## config.mk

```make
export PLATFORM = ihp-sg13g2
export DESIGN_NAME = pipeline_hazard_ctrl
export DESIGN_NICKNAME = d
export VERILOG_FILES = /design/src/rtl/hazard_pkg.sv /design/src/rtl/pipeline_hazard_ctrl_sat_counter.sv /design/src/rtl/pipeline_hazard_ctrl.sv
export SDC_FILE = /design/constraint.sdc
export NUM_CORES = 1
export LEC_CHECK = 0
export BUFFER_PORTS_ARGS = -buffer_cell sg13g2_buf_2
export CORE_ASPECT_RATIO = 1.2
export CORE_MARGIN = 24
export CORE_UTILIZATION = 50
export CTS_CLUSTER_DIAMETER = 120
export DETAILED_ROUTE_END_ITERATION = 10
export PLACE_DENSITY = 0.86
export SYNTH_ARGS = -nofsm -noshare
export SYNTH_HDL_FRONTEND = slang
export SYNTH_SLANG_ARGS = --single-unit
```

## constraint.sdc

```tcl
create_clock -name clk_i -period 1.9 [get_ports clk_i]
set_clock_uncertainty 0.2 [all_clocks]
set_input_delay 0.38 -clock clk_i [delete_from_list [all_inputs] [get_ports clk_i]]
set_output_delay 0.38 -clock clk_i [all_outputs]
set_load 0.02 [all_outputs]
```

## src/rtl/hazard_pkg.sv

```systemverilog
// Shared types and defaults for the pipeline hazard controller.
//  state_t       : controller FSM state (IDLE, RUN, MISS)
//  hazard_ctrl_t : the six PC / pipeline-register control outputs bundled together
//  REG_AW, CNT_W : default register-address and perf-counter widths
package hazard_pkg;

  localparam int REG_AW = 5;
  localparam int CNT_W  = 16;

  typedef enum logic [1:0] {
    ST_IDLE = 2'd0,
    ST_RUN  = 2'd1,
    ST_MISS = 2'd2
  } state_t;

  typedef struct packed {
    logic pc_stall;
    logic pc_enable;
    logic ifid_write;
    logic ifid_flush;
    logic idex_bubble;
    logic pipe_stall;
  } hazard_ctrl_t;

  // Core held idle: PC frozen, IF/ID zeroed, NOP fed into ID/EX.
  localparam hazard_ctrl_t CTRL_IDLE = '{
    pc_stall: 1'b0, pc_enable: 1'b0, ifid_write: 1'b0,
    ifid_flush: 1'b1, idex_bubble: 1'b1, pipe_stall: 1'b0};

endpackage

```

## src/rtl/pipeline_hazard_ctrl_sat_counter.sv

```systemverilog
// Saturating up-counter used for the hazard perf counters.
//  clk_i : clock
//  rst_i : synchronous active-high clear
//  inc_i : add one this cycle (ignored once the count is all-ones)
//  cnt_o : current count
module sat_counter #(
  parameter int CNT_W = 16
) (
  input  logic             clk_i,
  input  logic             rst_i,
  input  logic             inc_i,
  output logic [CNT_W-1:0] cnt_o
);

  logic [CNT_W-1:0] r_cnt;

  always_ff @(posedge clk_i) begin
    if (rst_i) begin
      r_cnt <= '0;
    end else if (inc_i && (r_cnt != {CNT_W{1'b1}})) begin
      r_cnt <= r_cnt + 1'b1;
    end
  end

  assign cnt_o = r_cnt;

endmodule

```

## src/rtl/pipeline_hazard_ctrl.sv

```systemverilog
// Hazard controller for the 5-stage core: turns dcache-miss, taken-branch
// and load-use events into PC and IF/ID / ID/EX register controls, and
// counts each event in a saturating perf counter.
//  clk_i, rst_i        : clock, synchronous active-high reset
//  start_i             : core run enable (0 forces IDLE)
//  mem_stall_i         : dcache miss in progress
//  branch_taken_i      : branch in EX resolved taken
//  idex_memread_i      : ID/EX holds a load
//  idex_rt_i           : load destination register
//  ifid_rs_i/ifid_rt_i : IF/ID source registers
//  pc_stall_o, pc_enable_o, ifid_write_o, ifid_flush_o, idex_bubble_o,
//  pipe_stall_o        : PC / pipeline controls (combinational)
//  lu_cnt_o, flush_cnt_o, miss_cyc_o : perf counters
module pipeline_hazard_ctrl
  import hazard_pkg::*;
#(
  parameter int REG_AW = hazard_pkg::REG_AW,
  parameter int CNT_W  = hazard_pkg::CNT_W
) (
  input  logic              clk_i,
  input  logic              rst_i,
  input  logic              start_i,
  input  logic              mem_stall_i,
  input  logic              branch_taken_i,
  input  logic              idex_memread_i,
  input  logic [REG_AW-1:0] idex_rt_i,
  input  logic [REG_AW-1:0] ifid_rs_i,
  input  logic [REG_AW-1:0] ifid_rt_i,
  output logic              pc_stall_o,
  output logic              pc_enable_o,
  output logic              ifid_write_o,
  output logic              ifid_flush_o,
  output logic              idex_bubble_o,
  output logic              pipe_stall_o,
  output logic [CNT_W-1:0]  lu_cnt_o,
  output logic [CNT_W-1:0]  flush_cnt_o,
  output logic [CNT_W-1:0]  miss_cyc_o
);

  state_t       r_state;
  state_t       w_state_next;
  hazard_ctrl_t w_ctrl;
  logic         w_load_use;
  logic         w_rule_miss;
  logic         w_rule_branch;
  logic         w_rule_lu;
  logic [2:0]   w_inc;
  logic [CNT_W-1:0] w_cnt [3];

  // r0 is hard-wired zero, so a load "into" it never creates a dependency.
  assign w_load_use = idex_memread_i && (idex_rt_i != '0) &&
                      ((idex_rt_i == ifid_rs_i) || (idex_rt_i == ifid_rt_i));

  // Priority encoder: miss > branch > load-use > normal advance.
  always_comb begin
    w_ctrl        = CTRL_IDLE;
    w_rule_miss   = 1'b0;
    w_rule_branch = 1'b0;
    w_rule_lu     = 1'b0;
    if (r_state != ST_IDLE) begin
      if (mem_stall_i) begin
        // Everything frozen; branch / load-use get re-evaluated after the miss.
        w_rule_miss = 1'b1;
        w_ctrl      = '{pc_stall: 1'b1, pc_enable: 1'b0, ifid_write: 1'b0,
                        ifid_flush: 1'b0, idex_bubble: 1'b0, pipe_stall: 1'b1};
      end else if (branch_taken_i) begin
        w_rule_branch = 1'b1;
        w_ctrl        = '{pc_stall: 1'b0, pc_enable: 1'b1, ifid_write: 1'b1,
                          ifid_flush: 1'b1, idex_bubble: 1'b1, pipe_stall: 1'b0};
      end else if (w_load_use) begin
        w_rule_lu = 1'b1;
        w_ctrl    = '{pc_stall: 1'b0, pc_enable: 1'b0, ifid_write: 1'b0,
                      ifid_flush: 1'b0, idex_bubble: 1'b1, pipe_stall: 1'b0};
      end else begin
        w_ctrl = '{pc_stall: 1'b0, pc_enable: 1'b1, ifid_write: 1'b1,
                   ifid_flush: 1'b0, idex_bubble: 1'b0, pipe_stall: 1'b0};
      end
    end
  end

  always_comb begin
    w_state_next = r_state;
    if (!start_i) begin
      w_state_next = ST_IDLE;
    end else begin
      case (r_state)
        ST_IDLE: w_state_next = ST_RUN;
        ST_RUN:  w_state_next = mem_stall_i ? ST_MISS : ST_RUN;
        ST_MISS: w_state_next = mem_stall_i ? ST_MISS : ST_RUN;
        default: w_state_next = ST_IDLE;
      endcase
    end
  end

  always_ff @(posedge clk_i) begin
    if (rst_i) begin
      r_state <= ST_IDLE;
    end else begin
      r_state <= w_state_next;
    end
  end

  // Counter order: 0 = load-use, 1 = branch flush, 2 = miss cycles.
  assign w_inc = {3{start_i}} & {w_rule_miss, w_rule_branch, w_rule_lu};

  generate
    for (genvar gi = 0; gi < 3; gi++) begin : g_cnt
      sat_counter #(.CNT_W(CNT_W)) u_cnt (
        .clk_i (clk_i),
        .rst_i (rst_i),
        .inc_i (w_inc[gi]),
        .cnt_o (w_cnt[gi])
      );
    end
  endgenerate

  assign lu_cnt_o      = w_cnt[0];
  assign flush_cnt_o   = w_cnt[1];
  assign miss_cyc_o    = w_cnt[2];

  assign pc_stall_o    = w_ctrl.pc_stall;
  assign pc_enable_o   = w_ctrl.pc_enable;
  assign ifid_write_o  = w_ctrl.ifid_write;
  assign ifid_flush_o  = w_ctrl.ifid_flush;
  assign idex_bubble_o = w_ctrl.idex_bubble;
  assign pipe_stall_o  = w_ctrl.pipe_stall;

endmodule

```

==> run summary, run 1 <==
- run status: complete, no violations
- number of max-fanout violations in the final report: 0
- Reg2Reg Capture Point: g_cnt[1].u_cnt.cnt_o[15]$_SDFFE_PP0P_
- gate count after technology mapping: 339
- tightest slew margin relative to the limit: 89.3%
- routed via count divided by cell count: 5.71
- initial antenna violation count: 0
- FILL cells: 564
- Final WS setup: 0.0475 ns
- count of synthesis-stage warnings from yosys: 1
- Tightest Pin Transition: 0.268 ns
- final hold vios: 0
- final-report max-slew violation count: 0
- Crit path arrival time: 1.27 ns
- DRT Metal2 WL: 6.28 mm
- wire length per cell: 23.1 um
- largest net degree at the start of global routing: 9
- fraction of final layout cells with drive strength greater than 1: 18.7%
- Worst Hold Depth: 2
- unrepaired setup endpoints after global routing: no
- count of standard-cell rows: 29
- core occupancy in the finished layout: 63.9%
- Max VDD drop: 4130 uV
- CP peak stage delay: 0.16 ns
- CTS tree: done
- die width: 143 um
- class of the worst hold path: input pin to flip-flop
- switching part of the total: 15.6%
- element type at the critical path start: input pin
- # placed instances: 471
- total track usage: 6.75%
- floorplan core area: 10400 um^2
- antenna-violating nets left: 0
- inserted tap cell count: 0
- reg2reg start: g_cnt[1].u_cnt.cnt_o[0]$_SDFFE_PP0P_
- Initial DRC Count: 242
- Reg power frac: 73.1%
- CP most frequent cell: buf_2
- post-CTS setup-driven buffer insertion count: 0
- CP Max Fanout: 3
- register bit total from synthesis: 50
- leakage dissipation: 256 nW
- Layout Cell Area excl Fill: 6620 um^2
- sum of negative setup slack: 0 ns
- final-stage net count: 503
- CP max stage cell: nand2b_1
- Fin Hold WS: 0.114 ns
- sum of Metal4 wire segment lengths after detailed routing: 332 um
- area growth from synthesis to final layout: 23.3%
- vias after detailed routing: 2774
- I/O Buffers: 74
- clock transition at the registers of the reported paths: 0.05 ns
- Post-Layout Cell Count: 486
- register-to-register path setup slack: 0.28 ns
- clock latency at the later pin of the worst-skew pair: 0.24 ns
- power density over the cells: 294 nW/um^2
- CTS Buffer Depth: 2
- internal power consumption: 1.64 mW
- Metal3 wirelength from detailed routing: 4.63 mm
- crit path cell chain: buf_2 -> xor2_1 -> nor3_1 -> a22oi_1 -> nand2b_1 -> o21ai_1 -> buf_2
- H-tree Lvls: 3
- buffers plus inverters on the worst setup path: 2
- global-route congestion overflow total: 0
- Total Power: 1.95 mW
- number of distinct library cell variants in the gate-level netlist after synthesis: 32
- total routed wirelength: 11.2 mm
- power spent charging and discharging nets: 304 uW
- Die Span Y: 162 um
- Post-Synthesis Cell Area: 5370 um^2
- drt first pass iters: 4
- relative contribution of combinational cells to total power: 5.5%
- global-route wire length before repair: 17.4 mm
- Residual DRC: 0
- Synth Area per Inst: 15.9 um^2
- critical path's top delay family: simple AND/OR/NAND/NOR gates
- post-synthesis sequential area ratio: 45.6%
- required time at the worst-slack endpoint: 1.32 ns
- critical path class: input pin to output port
- initial standard-cell utilization of the core: 51.8%
- root buffer cell: buf_4
- Final min period: 1.85 ns
- final weighted congestion in routability-driven placement: 0.586
- most common cell after layout, fill and taps aside: buf_2
- hold path startpoint: rst_i
- CTS Hold Buffers Added: 0
- area of the die: 23000 um^2
- Worst Reg2Reg Path Length in Cells: 6
- total CTS buffers: 9
- count of clock tree sinks: 50
- I/O Pins: 75
- kind of end point of the critical path: output port
- share of the cycle needed by the critical path after routing: 97.5%
- count of max-cap constraint violations: 0
- dpl ws: 0.0623 ns
- maximum clock rate: 540 MHz
- share of power burned in the clock network: 21.4%
- Worst Hold End: g_cnt[1].u_cnt.cnt_o[13]$_SDFFE_PP0P_
- post-detailed-placement half-perimeter wirelength: 9.26 mm
- total placed instance area: 6450 um^2
- number of diodes added for antenna fixing: 0
- commonest cells after routing, fill and taps aside: buf_2, dfrbpq_1, tiehi
- final setup fails: 0
- via count of the first global-routing pass: 2713
[worst max path at each step]
| stage | start | end | cells past startpoint |
|---|---|---|---|
| 4_1_cts | idex_rt_i[0] | pc_enable_o | 6 |
| 5_1_grt | idex_rt_i[0] | idex_bubble_o | 7 |
| 6_report | idex_rt_i[0] | idex_bubble_o | 7 |
| 2_1_floorplan | ifid_rt_i[0] | pc_enable_o | 8 |
| 3_5_place_dp | idex_rt_i[0] | g_cnt[0].u_cnt.cnt_o[2]$_SDFFE_PP0P_ | 8 |
| 3_3_place_gp | idex_rt_i[0] | pc_enable_o | 6 |
[power by group through the flow]
stage	clock (mW)	combinational (mW)	sequential, mW
after floorplan	0	0.0604	1.44
after global placement	0	0.0976	1.44
after detailed placement	0	0.103	1.44
after CTS	0.432	0.103	1.42
after global routing	0.472	0.119	1.42
final	0.417	0.107	1.42
[final cells by class]
class	count	area, um^2	area share [%]
multi-input combinational	253	2690	40.6
sequential	50	2450	37.0
timing repair buffer	98	847	12.8
tie	50	363	5.48
clock buffer	9	131	1.97
inverter	20	109	1.64
clock inverter	6	32.7	0.493
[kinds of logic (layout without fill, tap and decap cells)]
group	count (synthesis)	count (layout)	share of synthesized area, %
buffers and inverters	35	133	4.39
AO/OA/AOI/OAI	47	47	8.24
XOR/XNOR	22	22	5.94
AND/OR/NAND/NOR	172	172	31.7
multiplexers	12	12	4.05
flip-flops	50	50	45.6
other	1	50	0.135
[routing by layer]
metal | share of wire, % | GRT usage (%)
Metal2 | 56 | 17.9
Metal3 | 41 | 9.85
Metal4 | 3.0 | 0.119
Metal5 | 0.018 | 0
[registers in the layout (all words and copies together), names as in the netlist]
name,flops
r_state,2
g_cnt.u_cnt.cnt_o,48
[synth_stat cells]
| master | n | area (um^2) |
|---|---|---|
| nor2_1 | 34 | 247 |
| and4_1 | 11 | 160 |
| a221oi_1 | 1 | 14.5 |
| nor4_1 | 12 | 131 |
| o21ai_1 | 19 | 172 |
| nor3_2 | 3 | 49.0 |
| buf_2 | 1 | 9.07 |
| nor3_1 | 16 | 145 |
| nand3_1 | 14 | 127 |
| and3_1 | 6 | 76.2 |
| buf_1 | 13 | 94.3 |
| nand4_1 | 17 | 185 |
| a21oi_1 | 24 | 218 |
| or3_1 | 10 | 127 |
| a21o_1 | 1 | 12.7 |
| and2_1 | 13 | 118 |
| nor2b_1 | 11 | 99.8 |
| inv_1 | 20 | 109 |
| xnor2_1 | 7 | 102 |
| nand2_1 | 15 | 109 |
| nor4_2 | 2 | 43.5 |
| buf_8 | 1 | 23.6 |
| a22oi_1 | 1 | 10.8 |
| nand2b_1 | 3 | 27.2 |
| a21oi_2 | 1 | 14.5 |
| mux2_1 | 12 | 218 |
| tiehi | 1 | 7.26 |
| dfrbpq_1 | 50 | 2450 |
| or4_1 | 1 | 14.5 |
| nand3b_1 | 2 | 25.4 |
| or2_1 | 2 | 18.1 |
| xor2_1 | 15 | 218 |
[timing repair]
action	CTS	global route
resized for setup	0	1
endpoints found under the setup margin	0	2
hold endpoints to repair	0	0
Power figures use the tool's default switching activity.
==> run 2, diff against run 1 <==
--- a/config.mk
+++ b/config.mk
@@ -12,6 +12,7 @@
 export CTS_CLUSTER_DIAMETER = 120
 export DETAILED_ROUTE_END_ITERATION = 10
 export PLACE_DENSITY = 0.86
+export REMOVE_ABC_BUFFERS = 1
 export SYNTH_ARGS = -nofsm -noshare
 export SYNTH_HDL_FRONTEND = slang
 export SYNTH_SLANG_ARGS = --single-unit
==> run 2 against run 1 <==
Sequential share of layout area rose by 0.23 points. Total power fell by 0.26%. Clock power barely moved. Combinational power fell by 6%. Count of clock-buffer cells in the layout did not move. Global-route usage fell by 0.28 points. Critical path depth did not move. Wire length fell by 4.2%. First-iteration DRC count fell by 33%. Critical path type unchanged. Critical endpoint unchanged.
==> run summary, run 2 (synthesis gave the netlist of run 1 again) <==
- final setup fails: 0, unchanged
- unrepaired setup endpoints after global routing: no
- crit path cell chain: buf_2 -> xor2_1 -> nor3_1 -> a22oi_1 -> nand2b_1 -> o21ai_1 -> buf_2
- Total Power: 1.94 mW, -0.26%
- inserted tap cell count: 0, unchanged
- area of the die: 23000 um^2, unchanged
- post-detailed-placement half-perimeter wirelength: 8.80 mm, -4.9%
- tightest slew margin relative to the limit: 86.6%, -2.7 points
- kind of end point of the critical path: output port
- startpoint of the worst setup timing path: idex_rt_i[0]
- H-tree Lvls: 3, unchanged
- leakage dissipation: 256 nW, about the same
- hold path startpoint: g_cnt[1].u_cnt.cnt_o[13]$_SDFFE_PP0P_
- register-to-register path setup slack: 0.21 ns, -0.07 ns
- Residual DRC: 0, unchanged
- total track usage: 6.47%, -0.28 points
- final-stage net count: 499, -0.80%
- routed via count divided by cell count: 5.66, -0.84%
- total routed wirelength: 10.8 mm, -4.2%
- clock transition at the registers of the reported paths: 0.05 ns, about the same
- critical path class: input pin to output port
- global-route wire length before repair: 17.0 mm, -2.5%
- final weighted congestion in routability-driven placement: 0.549, -6.3%
- I/O Buffers: 74, unchanged
- power density over the cells: 295 nW/um^2, +0.37%
- final hold vios: 0, unchanged
- Die Span Y: 162 um, unchanged
- CP peak stage delay: 0.16 ns, about the same
- Final min period: 1.79 ns, -0.0593 ns
- reg2reg start: g_cnt[2].u_cnt.cnt_o[2]$_SDFFE_PP0P_
- fraction of final layout cells with drive strength greater than 1: 18.5%, -0.26 points
- initial antenna violation count: 0, unchanged
- CP Max Fanout: 3, unchanged
- I/O Pins: 75, unchanged
- area growth from synthesis to final layout: 22.5%
- number of diodes added for antenna fixing: 0, unchanged
- CTS Hold Buffers Added: 0, unchanged
- required time at the worst-slack endpoint: 1.32 ns, about the same
- wire length per cell: 22.3 um, -3.4%
- Layout Cell Area excl Fill: 6580 um^2, -0.63%
- floorplan core area: 10400 um^2, unchanged
- CTS Buffer Depth: 2, unchanged
- # placed instances: 467, -0.85%
- Fin Hold WS: 0.116 ns, +0.00218 ns
- Worst Reg2Reg Path Length in Cells: 6, unchanged
- global-route congestion overflow total: 0, unchanged
- initial standard-cell utilization of the core: 51.8%, unchanged
- via count of the first global-routing pass: 2715, +0.074%
- antenna-violating nets left: 0, unchanged
- CP most frequent cell: buf_2
- count of standard-cell rows: 29, unchanged
- Crit path arrival time: 1.21 ns, -0.06 ns
- total CTS buffers: 9, unchanged
- count of clock tree sinks: 50, unchanged
- Initial DRC Count: 163, -33%
- run status: complete, no violations
- total placed instance area: 6420 um^2, -0.48%
- root buffer cell: buf_4
- flip-flop count of the largest register, all copies and words added: 48, unchanged
- largest net degree at the start of global routing: 9, unchanged
- Tightest Pin Transition: 0.336 ns, +0.0679 ns
- Resized Gates After CTS: 0, unchanged
- Worst Hold End: g_cnt[1].u_cnt.cnt_o[13]$_SDFFE_PP0P_
- number of max-fanout violations in the final report: 0, unchanged
- share of the cycle needed by the critical path after routing: 94.4%, -3.1 points
- clock latency at the later pin of the worst-skew pair: 0.23 ns, about the same
- Worst Hold Depth: 2, unchanged
- dpl ws: 0.111 ns, +0.0486 ns
- drt first pass iters: 4, unchanged
- final-report max-slew violation count: 0, unchanged
- class of the worst hold path: flip-flop to flip-flop
- Final WS setup: 0.107 ns, +0.0593 ns
- most common cell after layout, fill and taps aside: buf_2
- CTS tree: done
- element type at the critical path start: input pin
- commonest cells after routing, fill and taps aside: buf_2, dfrbpq_1, tiehi
- Reg2Reg Capture Point: g_cnt[2].u_cnt.cnt_o[1]$_SDFFE_PP0P_
- count of max-cap constraint violations: 0, unchanged
- Max VDD drop: 2610 uV, -37%
- vias after detailed routing: 2728, -1.7%
- CP max stage cell: nand2b_1
- die width: 143 um, unchanged
- Post-Layout Cell Count: 482, -0.82%
- maximum clock rate: 558 MHz, +3.3%
- post-CTS setup-driven buffer insertion count: 0, unchanged
-- run 2: worst max-delay path by stage --
stage / end / slack, ns / cells past startpoint
floorplan: ifid_write_o / -0.06 / 5
global placement: idex_bubble_o / 0.15 / 7
detailed placement: idex_bubble_o / 0.11 / 7
CTS: idex_bubble_o / 0.11 / 7
global route: idex_bubble_o / 0.04 / 7
finish: idex_bubble_o / 0.11 / 7
-- run 2: power breakdown --
part / internal [mW] / switching, mW
logic: 0.0357 / 0.0657
clock network: 0.184 / 0.233
registers: 1.42 / 0.00281
total: 1.64 / 0.301
-- run 2: layer usage --
layer	up-vias	track usage (%)	wire length, um
Metal5	-	0	0
Metal2	1182	17.0	5770
Metal3	68	9.69	4690
Metal1	1478	-	-
Metal4	0	0	307
-- run 2: layout make-up --
cell class	count	area, um^2
fill	573	3780
clock inverter	6	32.7
tie	50	363
timing repair buffer	94	816
inverter	20	109
sequential	50	2450
multi-input combinational	253	2680
clock buffer	9	131
-- run 2: stage by stage --
step                TNS [ns]  util [%]
detailed placement         0      61.9
floorplan             -0.128         -
CTS                        0      63.5
global placement           0      61.9
finish                     0      63.5
global route               0      63.5
-- run 2: worst max-delay path, delay by kind of cell --
family	cells	cell delay, ns
AOI/OAI and AO/OA	2	0.23
buffers and inverters	2	0.21
and+or+nand+nor	2	0.28
xor gates and xnor gates	1	0.10
==> run 3, diff against run 2 <==
--- a/config.mk
+++ b/config.mk
@@ -5,13 +5,14 @@
 export SDC_FILE = /design/constraint.sdc
 export NUM_CORES = 1
 export LEC_CHECK = 0
+export ABC_AREA = 1
 export BUFFER_PORTS_ARGS = -buffer_cell sg13g2_buf_2
 export CORE_ASPECT_RATIO = 1.2
 export CORE_MARGIN = 24
 export CORE_UTILIZATION = 50
 export CTS_CLUSTER_DIAMETER = 120
 export DETAILED_ROUTE_END_ITERATION = 10
-export PLACE_DENSITY = 0.86
+export PLACE_DENSITY = 0.87
 export REMOVE_ABC_BUFFERS = 1
 export SYNTH_ARGS = -nofsm -noshare
 export SYNTH_HDL_FRONTEND = slang
==> run 3 against run 2 <==
The flow now finishes with violations (setup timing). Cell count is 18% higher. Total power is 1.3% higher. Count of clock-buffer cells in the layout stayed put. Largest power group unchanged. First-iteration DRC count is 56% higher. Synthesized area is 2.6% lower.
==> run summary, run 3 <==
- run status: finished, violations left
- violated checks: setup timing
- most common cell after layout, fill and taps aside: buf_2
- initial standard-cell utilization of the core: 51.3%, -0.57 points
- via count of the first global-routing pass: 2748, +1.2%
- power density over the cells: 285 nW/um^2, -3.5%
- Post-Synthesis Cell Area: 5230 um^2, -2.6%
- count of synthesis-stage warnings from yosys: 1, unchanged
- CP Max Fanout: 4, +1
- leakage dissipation: 237 nW, -7.4%
- Die Span Y: 160 um, -0.92%
- Synth Area per Inst: 14.1 um^2, -11%
- Final min period: 1.97 ns, +0.181 ns
- post-detailed-placement half-perimeter wirelength: 8.89 mm, +1.1%
- Final WS setup: -0.0741 ns, -0.181 ns
- top-area cell type share of the netlist area: 46.8%, +1.2 points
- global-route congestion overflow total: 0, unchanged
- drt first pass iters: 4, unchanged
- clock latency at the later pin of the worst-skew pair: 0.23 ns, about the same
- Max VDD drop: 3550 uV, +36%
- gate count after technology mapping: 371, +9.4%
- antenna-violating nets left: 0, unchanged
- floorplan core area: 10200 um^2, -1.5%
- final weighted congestion in routability-driven placement: 0.585, +6.6%
- critical path class: flip-flop to flip-flop
- commonest cells after routing, fill and taps aside: buf_2, buf_1, nand2_1
- kind of end point of the critical path: flip-flop
- number of max-fanout violations in the final report: 0, unchanged
- global-route wire length before repair: 17.0 mm, -0.17%
- dominant cell type by area after synthesis: dfrbpq_1
- register-to-register path setup slack: -0.07 ns, -0.28 ns
- I/O Buffers: 74, unchanged
- final hold vios: 0, unchanged
- class of the worst hold path: flip-flop to flip-flop
- H-tree Lvls: 3, unchanged
- register bit total from synthesis: 50, unchanged
- Total Power: 1.97 mW, +1.3%
- flip-flop count of the largest register, all copies and words added: 48, unchanged
- I/O Pins: 75, unchanged
- number of distinct library cell variants in the gate-level netlist after synthesis: 27, -16%
- area growth from synthesis to final layout: 32.0%
- area of the die: 22600 um^2, -1.8%
- total placed instance area: 6420 um^2, about the same
- total track usage: 6.58%, +0.11 points
- sum of Metal4 wire segment lengths after detailed routing: 763 um, +150%
- wire length per cell: 20.7 um, -7.3%
- final-stage net count: 584, +17%
- Synth area leaders: dfrbpq_1, nand2_1, nor2_1
- inserted tap cell count: 0, unchanged
- routed via count divided by cell count: 5.34, -5.6%
- Tightest Pin Transition: 0.173 ns, -0.163 ns
- sum of negative setup slack: -0.0884 ns, -0.0884 ns
- CTS Buffer Depth: 2, unchanged
- CTS Hold Buffers Added: 0, unchanged
- post-synthesis sequential area ratio: 46.8%, +1.2 points
- maximum clock rate: 507 MHz, -9.2%
- count of clock tree sinks: 50, unchanged
- fraction of final layout cells with drive strength greater than 1: 20.5%, +2.0 points
- number of diodes added for antenna fixing: 0, unchanged
- total CTS buffers: 9, unchanged
- top-count cell post-synth: nand2_1
- required time at the worst-slack endpoint: 1.81 ns, +0.49 ns
- Fin Hold WS: 0.110 ns, -0.00614 ns
- CTS tree: done
- Top FF cell, synth: dfrbpq_1
- element type at the critical path start: flip-flop
- share of the cycle needed by the critical path after routing: 104%, +9.5 points
- unrepaired setup endpoints after global routing: yes
- Metal3 wirelength from detailed routing: 4.72 mm, +0.70%
- initial antenna violation count: 0, unchanged
- total routed wirelength: 11.7 mm, +9.0%
- final-report max-slew violation count: 0, unchanged
- DRT Metal2 WL: 6.26 mm, +8.4%
- Initial DRC Count: 254, +56%
- Crit path arrival time: 1.89 ns, +0.68 ns
- Layout Cell Area excl Fill: 6910 um^2, +4.9%
- vias after detailed routing: 3028, +11%
- synth cell count leaders: nand2_1, dfrbpq_1, nor2_1, inv_1, nand3_1
- root buffer cell: buf_4
- final setup fails: 3, +3
- count of max-cap constraint violations: 0, unchanged
- core occupancy in the finished layout: 67.7%, +4.2 points
- Residual DRC: 0, unchanged
- die width: 141 um, -0.87%
- largest net degree at the start of global routing: 9, unchanged
- count of standard-cell rows: 29, unchanged
- tightest slew margin relative to the limit: 93.1%, +6.5 points
- clock transition at the registers of the reported paths: 0.05 ns, about the same
## run 3: changes by cell type in the layout (fill, tap and decap cells not counted), sizes merged, moves of 12 or more
cell,change
nor4,-12
nor2,+16
buf,+52
xnor2,+12
nand3,+22
nand2,+47
inv,+26
mux2,-12
## run 3: cell families (layout without fill, tap and decap cells)
logic type      after synthesis  in the layout  share of synthesized area [%]
other cells                   1             50                          0.139
xor+xnor                     25             25                           6.93
flops                        50             50                           46.8
buf+inv                      60            207                           7.45
simple gates                186            186                           29.9
compound gates               49             49                           8.80
## run 3: final cells by class
cell class | instances | area (um^2)
fillers | 513 | 3300
repair buffers | 146 | 1240
multi-input cells | 260 | 2430
clock buffers | 9 | 131
clock inverters | 6 | 32.7
flip-flops and latches | 50 | 2460
tie cells | 50 | 363
inverters | 46 | 258
## run 3: final timing paths
check | from | end | cells past startpoint
max reg2reg | g_cnt[2].u_cnt.cnt_o[1]$_SDFFE_PP0P_ | g_cnt[2].u_cnt.cnt_o[4]$_SDFFE_PP0P_ | 18
max | g_cnt[2].u_cnt.cnt_o[1]$_SDFFE_PP0P_ | g_cnt[2].u_cnt.cnt_o[4]$_SDFFE_PP0P_ | 18
min | g_cnt[0].u_cnt.cnt_o[4]$_SDFFE_PP0P_ | g_cnt[0].u_cnt.cnt_o[4]$_SDFFE_PP0P_ | 2
min reg2reg | g_cnt[0].u_cnt.cnt_o[4]$_SDFFE_PP0P_ | g_cnt[0].u_cnt.cnt_o[4]$_SDFFE_PP0P_ | 2
## run 3: layer usage
metal   track usage [%]  part of all wire (%)  vias to the layer above
Metal5                0                     0                        -
Metal4            0.161                   6.5                        0
Metal3             9.59                    40                      119
Metal2             17.4                    53                     1329
Metal1                -                     -                     1580
## run 3: metrics by stage
step	setup WS, ns	std cells
finish	-0.0741	567
global route	-0.205	567
CTS	0.0897	535
detailed placement	0.0172	520
global placement	0.118	520
floorplan	-0.257	406
## run 3: what timing repair did
action,in CTS,in global routing
resized for setup,0,20
setup endpoints to repair,0,26
setup buffers,0,32
## run 3: critical path, stage by stage (launching register included)
cell,delay [ns]
dfrbpq_2,0.21
nand2_2,0.07
nor3_2,0.15
buf_1,0.11
buf_1,0.07
buf_1,0.07
buf_1,0.07
buf_1,0.07
buf_1,0.08
buf_1,0.08
buf_1,0.07
buf_1,0.06
buf_1,0.07
buf_1,0.07
buf_1,0.07
nor2b_1,0.11
nand2_1,0.09
nand2b_1,0.05
and2_1,0.09
## run 3: where the power goes
part | switching [mW] | total (mW) | internal [mW]
clock | 0.233 | 0.417 | 0.184
combinational | 0.0729 | 0.116 | 0.0427
sequential | 0.00467 | 1.43 | 1.43
total | 0.310 | 1.97 | 1.66
